[config.mk]
export PLATFORM = asap7
export DESIGN_NAME = muldiv_unit_flat
export DESIGN_NICKNAME = d
export VERILOG_FILES = /design/src/rtl/muldiv_unit_if.sv /design/src/rtl/muldiv_unit.sv /design/src/flat_wrapper.sv
export SDC_FILE = /design/constraint.sdc
export NUM_CORES = 2
export LEC_CHECK = 0
export ABC_AREA = 1
export BUFFER_PORTS_ARGS = -buffer_cell BUFx2_ASAP7_75t_R
export CORE_MARGIN = 0.75
export CORE_UTILIZATION = 59
export CORNER = BC
export DETAILED_ROUTE_END_ITERATION = 7
export PLACE_DENSITY_LB_ADDON = 0.1
export SLEW_MARGIN = 15
export SYNTH_ARGS = -nofsm -noshare
export SYNTH_HDL_FRONTEND = slang
export SYNTH_SLANG_ARGS = --single-unit
[constraint.sdc]
# times in ps, capacitances in fF
create_clock -name clock -period 1090 [get_ports clock]
set_input_delay 218 -clock clock [delete_from_list [all_inputs] [get_ports clock]]
set_output_delay 218 -clock clock [all_outputs]
set_load 2 [all_outputs]
[src/rtl/muldiv_unit_if.sv]
// Execute-stage handshake bundle between the pipeline and the multiply/divide unit.
// The pipeline side drives requests; the unit side returns status and HI/LO.
interface muldiv_unit_if #(
  parameter int unsigned WIDTH = 32
);
  logic             start;
  logic [2:0]       op;
  logic [WIDTH-1:0] operand_a;
  logic [WIDTH-1:0] operand_b;
  logic             flush;
  logic             busy;
  logic             done;
  logic             div_zero;
  logic [WIDTH-1:0] hi;
  logic [WIDTH-1:0] lo;

  modport master (
    output start, op, operand_a, operand_b, flush,
    input  busy, done, div_zero, hi, lo
  );

  modport slave (
    input  start, op, operand_a, operand_b, flush,
    output busy, done, div_zero, hi, lo
  );
endinterface

[src/rtl/muldiv_unit.sv]
// Multi-cycle multiply/divide unit owning HI/LO: counted multiply, restoring divider
// with a sign-fix cycle, flush/abort and a registered divide-by-zero pulse.
module muldiv_unit #(
  parameter int unsigned WIDTH      = 32,
  parameter int unsigned MUL_CYCLES = 2
) (
  input  logic          clock,
  input  logic          resetn,
  muldiv_unit_if.slave  bus
);

  localparam int unsigned CntW = $clog2(WIDTH);

  localparam logic [2:0] OpMult  = 3'b000;
  localparam logic [2:0] OpMultu = 3'b001;
  localparam logic [2:0] OpDiv   = 3'b010;
  localparam logic [2:0] OpDivu  = 3'b011;
  localparam logic [2:0] OpMthi  = 3'b100;
  localparam logic [2:0] OpMtlo  = 3'b101;

  typedef enum logic [1:0] {StIdle, StMul, StDiv, StFix} state_e;

  state_e           state_q, state_d;
  logic [WIDTH-1:0] hi_q, hi_d, lo_q, lo_d;
  logic             done_q, done_d, dz_q, dz_d, busy_q, busy_d;
  logic [WIDTH-1:0] a_q, a_d, b_q, b_d;
  logic [WIDTH-1:0] quo_q, quo_d, rem_q, rem_d;
  logic             sgn_q, sgn_d, qneg_q, qneg_d, rneg_q, rneg_d;
  logic [CntW-1:0]  cnt_q, cnt_d;

  logic [2*WIDTH-1:0] mul_a_ext, mul_b_ext, prod;
  logic [WIDTH:0]     rem_shift, diff;
  logic               a_neg, b_neg;

  always_comb begin
    mul_a_ext = sgn_q ? {{WIDTH{a_q[WIDTH-1]}}, a_q} : {{WIDTH{1'b0}}, a_q};
    mul_b_ext = sgn_q ? {{WIDTH{b_q[WIDTH-1]}}, b_q} : {{WIDTH{1'b0}}, b_q};
    // Low 2*WIDTH bits of the extended product are correct for both signednesses.
    prod      = mul_a_ext * mul_b_ext;
    rem_shift = {rem_q, quo_q[WIDTH-1]};
    diff      = rem_shift - {1'b0, b_q};
  end

  always_comb begin
    state_d = state_q;
    hi_d    = hi_q;
    lo_d    = lo_q;
    done_d  = 1'b0;
    dz_d    = 1'b0;
    a_d     = a_q;
    b_d     = b_q;
    quo_d   = quo_q;
    rem_d   = rem_q;
    sgn_d   = sgn_q;
    qneg_d  = qneg_q;
    rneg_d  = rneg_q;
    cnt_d   = cnt_q;
    a_neg   = 1'b0;
    b_neg   = 1'b0;

    case (state_q)
      StIdle: begin
        if (bus.start) begin
          case (bus.op)
            OpMult, OpMultu: begin
              a_d     = bus.operand_a;
              b_d     = bus.operand_b;
              sgn_d   = (bus.op == OpMult);
              cnt_d   = '0;
              state_d = StMul;
            end
            OpDiv, OpDivu: begin
              if (bus.operand_b == '0) begin
                done_d = 1'b1;
                dz_d   = 1'b1;
              end else begin
                a_neg   = (bus.op == OpDiv) && bus.operand_a[WIDTH-1];
                b_neg   = (bus.op == OpDiv) && bus.operand_b[WIDTH-1];
                quo_d   = a_neg ? -bus.operand_a : bus.operand_a;
                b_d     = b_neg ? -bus.operand_b : bus.operand_b;
                rem_d   = '0;
                qneg_d  = a_neg ^ b_neg;
                rneg_d  = a_neg;
                cnt_d   = '0;
                state_d = StDiv;
              end
            end
            OpMthi: begin
              hi_d   = bus.operand_a;
              done_d = 1'b1;
            end
            OpMtlo: begin
              lo_d   = bus.operand_a;
              done_d = 1'b1;
            end
            default: ;
          endcase
        end
      end
      StMul: begin
        if (cnt_q == CntW'(MUL_CYCLES - 1)) begin
          {hi_d, lo_d} = prod;
          done_d       = 1'b1;
          state_d      = StIdle;
        end else begin
          cnt_d = cnt_q + 1'b1;
        end
      end
      StDiv: begin
        // Dividend shifts out of quo_q MSB-first while quotient bits shift in.
        if (!diff[WIDTH]) begin
          rem_d = diff[WIDTH-1:0];
          quo_d = {quo_q[WIDTH-2:0], 1'b1};
        end else begin
          rem_d = rem_shift[WIDTH-1:0];
          quo_d = {quo_q[WIDTH-2:0], 1'b0};
        end
        if (cnt_q == CntW'(WIDTH - 1)) begin
          state_d = StFix;
        end else begin
          cnt_d = cnt_q + 1'b1;
        end
      end
      StFix: begin
        lo_d    = qneg_q ? -quo_q : quo_q;
        hi_d    = rneg_q ? -rem_q : rem_q;
        done_d  = 1'b1;
        state_d = StIdle;
      end
      default: state_d = StIdle;
    endcase

    if (bus.flush) begin
      state_d = StIdle;
      hi_d    = hi_q;
      lo_d    = lo_q;
      done_d  = 1'b0;
      dz_d    = 1'b0;
    end

    busy_d = (state_d != StIdle);
  end

  always_ff @(posedge clock or negedge resetn) begin
    if (!resetn) begin
      state_q <= StIdle;
      hi_q    <= '0;
      lo_q    <= '0;
      done_q  <= 1'b0;
      dz_q    <= 1'b0;
      busy_q  <= 1'b0;
      a_q     <= '0;
      b_q     <= '0;
      quo_q   <= '0;
      rem_q   <= '0;
      sgn_q   <= 1'b0;
      qneg_q  <= 1'b0;
      rneg_q  <= 1'b0;
      cnt_q   <= '0;
    end else begin
      state_q <= state_d;
      hi_q    <= hi_d;
      lo_q    <= lo_d;
      done_q  <= done_d;
      dz_q    <= dz_d;
      busy_q  <= busy_d;
      a_q     <= a_d;
      b_q     <= b_d;
      quo_q   <= quo_d;
      rem_q   <= rem_d;
      sgn_q   <= sgn_d;
      qneg_q  <= qneg_d;
      rneg_q  <= rneg_d;
      cnt_q   <= cnt_d;
    end
  end

  assign bus.busy     = busy_q;
  assign bus.done     = done_q;
  assign bus.div_zero = dz_q;
  assign bus.hi       = hi_q;
  assign bus.lo       = lo_q;

endmodule
[src/flat_wrapper.sv]
// flat-port wrapper written by rule: the top's interface ports become plain ports
module muldiv_unit_flat 
#(
  parameter int unsigned WIDTH      = 32,
  parameter int unsigned MUL_CYCLES = 2
)
  (clock, resetn, bus_start, bus_op, bus_operand_a, bus_operand_b, bus_flush, bus_busy, bus_done, bus_div_zero, bus_hi, bus_lo);
  muldiv_unit_if #(.WIDTH(WIDTH)) bus_i ();
  input  logic clock;
  input  logic resetn;
  input wire logic [$bits(bus_i.start)-1:0] bus_start;
  input wire logic [$bits(bus_i.op)-1:0] bus_op;
  input wire logic [$bits(bus_i.operand_a)-1:0] bus_operand_a;
  input wire logic [$bits(bus_i.operand_b)-1:0] bus_operand_b;
  input wire logic [$bits(bus_i.flush)-1:0] bus_flush;
  output wire logic [$bits(bus_i.busy)-1:0] bus_busy;
  output wire logic [$bits(bus_i.done)-1:0] bus_done;
  output wire logic [$bits(bus_i.div_zero)-1:0] bus_div_zero;
  output wire logic [$bits(bus_i.hi)-1:0] bus_hi;
  output wire logic [$bits(bus_i.lo)-1:0] bus_lo;
  assign bus_i.start = bus_start;
  assign bus_i.op = bus_op;
  assign bus_i.operand_a = bus_operand_a;
  assign bus_i.operand_b = bus_operand_b;
  assign bus_i.flush = bus_flush;
  assign bus_busy = bus_i.busy;
  assign bus_done = bus_i.done;
  assign bus_div_zero = bus_i.div_zero;
  assign bus_hi = bus_i.hi;
  assign bus_lo = bus_i.lo;
  muldiv_unit #(.WIDTH(WIDTH), .MUL_CYCLES(MUL_CYCLES)) u_core (.clock(clock), .resetn(resetn), .bus(bus_i));
endmodule
; After elaboration in Yosys (flattened, before gate mapping)
; Cells that the tools add are included.
[totals]
register_bits = 205
output_inout_bits = 67
elab_cells = 114
[classes]
addsub = 6
multipliers = 1
n_eq_ne = 21
n_mux = 49
bitwise = 3
reduce_logical = 20
[op_table]
columns = cell, n
row1 = $mux W32, 18
row2 = $pmux W32 S2, 3
row3 = $pmux W32 S3, 2
row4 = $mux W64, 2
row5 = $neg A32 Y32, 4
row6 = $mul A64 B64 Y64, 1
row7 = $sub A33 B32 Y33, 1
row8 = $logic_not A32 Y1, 1
row9 = $mux W5, 4
row10 = $ne A2 B2 Y1 const B, 8
row11 = $pmux W5 S3, 1
row12 = $reduce_and A4 Y1, 3
row13 = $mux W2, 5
row14 = $pmux W5 S2, 1
row15 = $reduce_and A5 Y1, 2
row16 = $mux W1, 9
row17 = $pmux W2 S4, 1
row18 = $eq A3 B2 Y1 const B, 2
row19 = $eq A3 B3 Y1 const B, 2
row20 = $ne A3 B3 Y1 const B, 2
row21 = $reduce_and A6 Y1, 1
row22 = $reduce_bool A2 Y1, 3
row23 = $reduce_bool A3 Y1, 2
row24 = $reduce_or A2 Y1, 3
row25 = other kinds (16), 19

; Depth between registers and ports, before layout
[logic_depth]
depth_word = 7
depth_mapped = 40
mapped_depth_nobuf = 38

; Least setup slack after synthesis
; Ideal clock, no wire load.
[synth_path]
path_kind = register to register
start = register u_core.a_q[31]
end = register u_core.hi_q[31] (netlist: u_core.bus.hi[31])
t_arrival_ps = 1056.2
required_ps = 1074.9
path_slack_ps = 18.7
path_stages_with_launch = 34
cell_sequence = DFFASRHQNx1 -> NOR2x1 -> BUFx2 -> AND2x2 -> XNOR2x2 -> XOR2x2 -> INVx1 -> FAx1 -> INVx1 -> XOR2x2 -> INVx1 -> FAx1 -> INVx1 -> FAx1 -> XOR2x2 -> XOR2x2 -> FAx1 -> INVx1 -> FAx1 -> INVx1 -> FAx1 -> INVx1 -> FAx1 -> XOR2x2 -> AND2x2 -> AND2x2 -> AND2x2 -> AND3x1 -> AOI211x1 -> OAI21x1 -> INVx1 -> AOI21x1 -> AOI21x1 -> AOI21x1
[synth_via]
elab_chain_len = 4
[synth_rtl]
columns = item, line_no
row1 = start: declaration, muldiv_unit.sv:26  ; logic [WIDTH-1:0] a_q, a_d, b_q, b_d;
row2 = start signal: assignment, muldiv_unit.sv:152  ; a_q <= '0;
row3 = start signal: assignment, muldiv_unit.sv:167  ; a_q <= a_d;
row4 = $mux W64, muldiv_unit.sv:36  ; mul_a_ext = sgn_q ? {{WIDTH{a_q[WIDTH-1]}}, a_q} : {{WIDTH{1'b0}}, a_q};
row5 = $mul A64 B64 Y64, muldiv_unit.sv:39  ; prod = mul_a_ext * mul_b_ext;
row6 = $mux W32, muldiv_unit.sv:101  ; if (cnt_q == CntW'(MUL_CYCLES - 1)) begin
row7 = $pmux W32 S3, muldiv_unit.sv:61  ; case (state_q)
row8 = end signal: assignment, muldiv_unit.sv:162  ; hi_q <= hi_d;
row9 = end: declaration, muldiv_unit.sv:24  ; logic [WIDTH-1:0] hi_q, hi_d, lo_q, lo_d;
; No other way between the ends. The select of a mux whose other input is x is not followed.
; A chain may end at the register's enable or synchronous reset.

; Worst setup path in the final report
; Same ends and word-level chain as after synthesis.

==> metrics.yaml <==
status: "finished clean"
fin_crit_sh_pct: 97.0
ant_nets: 0
synth_warnings: 1
critPathKind: "reg2reg"
detailed_place_hpwl_mm: 22.4
worst_pin_slew_ps: 258
finalWirelength_mm: 26.8
layout-drive-gt1-share_pct: 19.3
num_vias: 67600
yosysSeqAreaShare_pct: 8.56
endpoint: "u_core.bus.hi[31]$_DFFE_PN0P_"
htree_levels: 1
via_per_inst: 7.62
drc_errors: 0
mostFrequentLayoutCell: "INVx1"
cts_hold_buf: 0
wl_per_cell_um: 3.02
hold_violations: 0
rsz0062_at_grt: "no"
final_cell_mix: "INVx1, NOR2x1, FAx1"
cts_buffers: 15
hp-class: "reg2reg"
critPathLaunch: "u_core.a_q[31]$_DFFE_PN0P_"
grt_pass1_vias: 61000
clkLatencyLatePin_ps: 70
rrSetupSlack_ps: 33
crit_fanout: 28
grt_usage_pct: 19.4
worst_r2r_path_depth: 31
end_kind: "flop"
pin_count: 138
critical-path-max-stage-delay_ps: 144
r2r_end: "u_core.bus.hi[31]$_DFFE_PN0P_"
slew_headroom_pct: 19.4
timing.fmax_mhz: 946
grt_overflow_total: 0
critPathArrivalTime_ps: 1108
dp_slack_ps: 10.5
worst_path_max_delay_cell: "FAx1"
cts_sinks: 205
clkTransAtPathRegs_ps: 15
initial_core_util_pct: 59.2
core.rowCount: 145
rr_startpoint: "u_core.a_q[31]$_DFFE_PN0P_"
grt_max_degree: 111
fin_nets: 9778
core-area_um2: 1530
cts_tree: "done"
fin_setup_tns_ps: 0
slew_viol_final: 0
fin_crit_ps: 1057
dr.pass1.iters: 6
synth_cells: 8389
fin_skew_ps: 8.81
synthToLayoutAreaGrowth_pct: 2.10
timing.final.setup_violations: 0
async_flop_share_pct: 100
crit_top_cell: "FAx1"
grt_pass1_wl_mm: 38.6
synthDistinctLibCells: 49
syn_area_per_cell_um2: 0.108
gp_congestion: 0.706
clockRootBuffer: "BUFx8"
cp_data_required_time_ps: 1140
whs_ps: 39.9
dieArea_um2: 1660
fin_ws_ps: 32.6
drt_iter0_drc: 1903
clock_path_buffers: 3
die_w_um: 40.7
utilization_pct: 60.4
drv_cap: 0
fp.dieH_um: 40.7
synth-seq-cells: 205
port_buffers: 137
cp-start-kind: "flop"
diodes: 0
synthesis.area_um2: 908
ys.flop_type: "DFFASRHQNx1"
metal layers:
| layer | track usage [%] | share of wire (%) | wire length, µm | vias up |
|---|---|---|---|---|
| M2 | 44.4 | 30 | 8160 | 38900 |
| M6 | 0 | 0.052 | 14 | 0 |
| M4 | 10.4 | 20 | 5310 | 556 |
| M7 | 0 | 0 | 0 | - |
| M3 | 37.5 | 46 | 12400 | 6616 |
| M1 | - | - | - | 21500 |
| M5 | 3.50 | 3.2 | 849 | 20 |
synth_stat cells, types with 62 or more instances:
library cell / count / area, µm²
NOR2x1: 1356 / 119
AOI21x1: 143 / 16.7
OA21x2: 73 / 7.45
XNOR2x2: 120 / 19.2
NAND2x1: 350 / 30.6
AND2x2: 316 / 27.6
AO21x1: 392 / 34.3
FAx1: 1208 / 247
INVx1: 2482 / 109
AND3x1: 114 / 9.97
MAJx2: 82 / 10.8
DFFASRHQNx1: 205 / 77.7
OAI21x1: 193 / 22.5
XOR2x2: 677 / 109
AOI22x1: 62 / 9.04
BUFx2: 328 / 23.9
critical path: cells and delay by family, from the launching register on:
| kind | cells | cell delay [ps] |
|---|---|---|
| DFF | 1 | 46 |
| buffers and inverters | 7 | 210 |
| xor gates and xnor gates | 3 | 102 |
| and+or+nand+nor | 9 | 211 |
| adders and majority gates | 7 | 376 |
| AOI/OAI and AO/OA | 5 | 67 |
final cells by class:
class | instances | area, µm²
Multi-Input combinational cell | 5325 | 693
Fill cell | 8927 | 608
Inverter | 2498 | 110
Sequential cell | 205 | 77.7
Timing Repair Buffer | 249 | 20.9
Tap cell | 363 | 10.6
Tie cell | 205 | 8.97
Clock buffer | 18 | 4.75
Clock inverter | 7 | 1.20
flip-flops by register name (all words and copies together) (netlist names):
| signal | flops |
|---|---|
| u_core.a_q | 32 |
| u_core.b_q | 32 |
| u_core.bus.hi | 32 |
| u_core.bus.lo | 32 |
| u_core.quo_q | 32 |
| u_core.rem_q | 32 |
| u_core.cnt_q | 5 |
| u_core.state_q | 2 |
| u_core.bus.busy | 1 |
| u_core.bus.div_zero | 1 |
| u_core.bus.done | 1 |
| u_core.qneg_q | 1 |
| u_core.rneg_q | 1 |
| u_core.sgn_q | 1 |
cell families after synthesis:
logic type                 Yosys count  synth area share, %
buffers and inverters             2858                 15.1
and+or+nand+nor                   2266                 22.4
adders and majority gates         1290                 28.3
AOI/OAI and AO/OA                  968                 11.5
xor gates and xnor gates           801                 14.2
DFF                                205                 8.56
other                                1              0.00482
what timing repair did:
action,in CTS,in global routing
setup buffers,0,3
resized for setup,0,1
setup endpoints to repair,0,9
hold endpoints to repair,0,0
how the worst min path moves through the flow:
| stage | startpoint | end | slack, ps | depth (start not counted) |
|---|---|---|---|---|
| after floorplan | u_core.bus.lo[0]$_DFFE_PN0P_ | u_core.bus.lo[0]$_DFFE_PN0P_ | 38 | 1 |
| after global placement | u_core.bus.lo[0]$_DFFE_PN0P_ | u_core.bus.lo[0]$_DFFE_PN0P_ | 39 | 1 |
| after detailed placement | u_core.bus.hi[1]$_DFFE_PN0P_ | u_core.bus.hi[1]$_DFFE_PN0P_ | 39 | 1 |
| after CTS | u_core.bus.lo[23]$_DFFE_PN0P_ | u_core.bus.lo[23]$_DFFE_PN0P_ | 40 | 1 |
| after global routing | u_core.bus.lo[23]$_DFFE_PN0P_ | u_core.bus.lo[23]$_DFFE_PN0P_ | 41 | 1 |
| final | u_core.bus.lo[23]$_DFFE_PN0P_ | u_core.bus.lo[23]$_DFFE_PN0P_ | 40 | 1 |
per-stage QoR:
| step | cell area (µm²) | cells |
|---|---|---|
| 2_1_floorplan | 917 | 8593 |
| 3_3_place_gp | 920 | 8840 |
| 3_5_place_dp | 920 | 8840 |
| 4_1_cts | 926 | 8865 |
| 5_1_grt | 927 | 8870 |
| 6_report | 927 | 8870 |
Power is not shown: default switching activity piles up to over one toggle a cycle in this logic, so the estimate is an artifact.
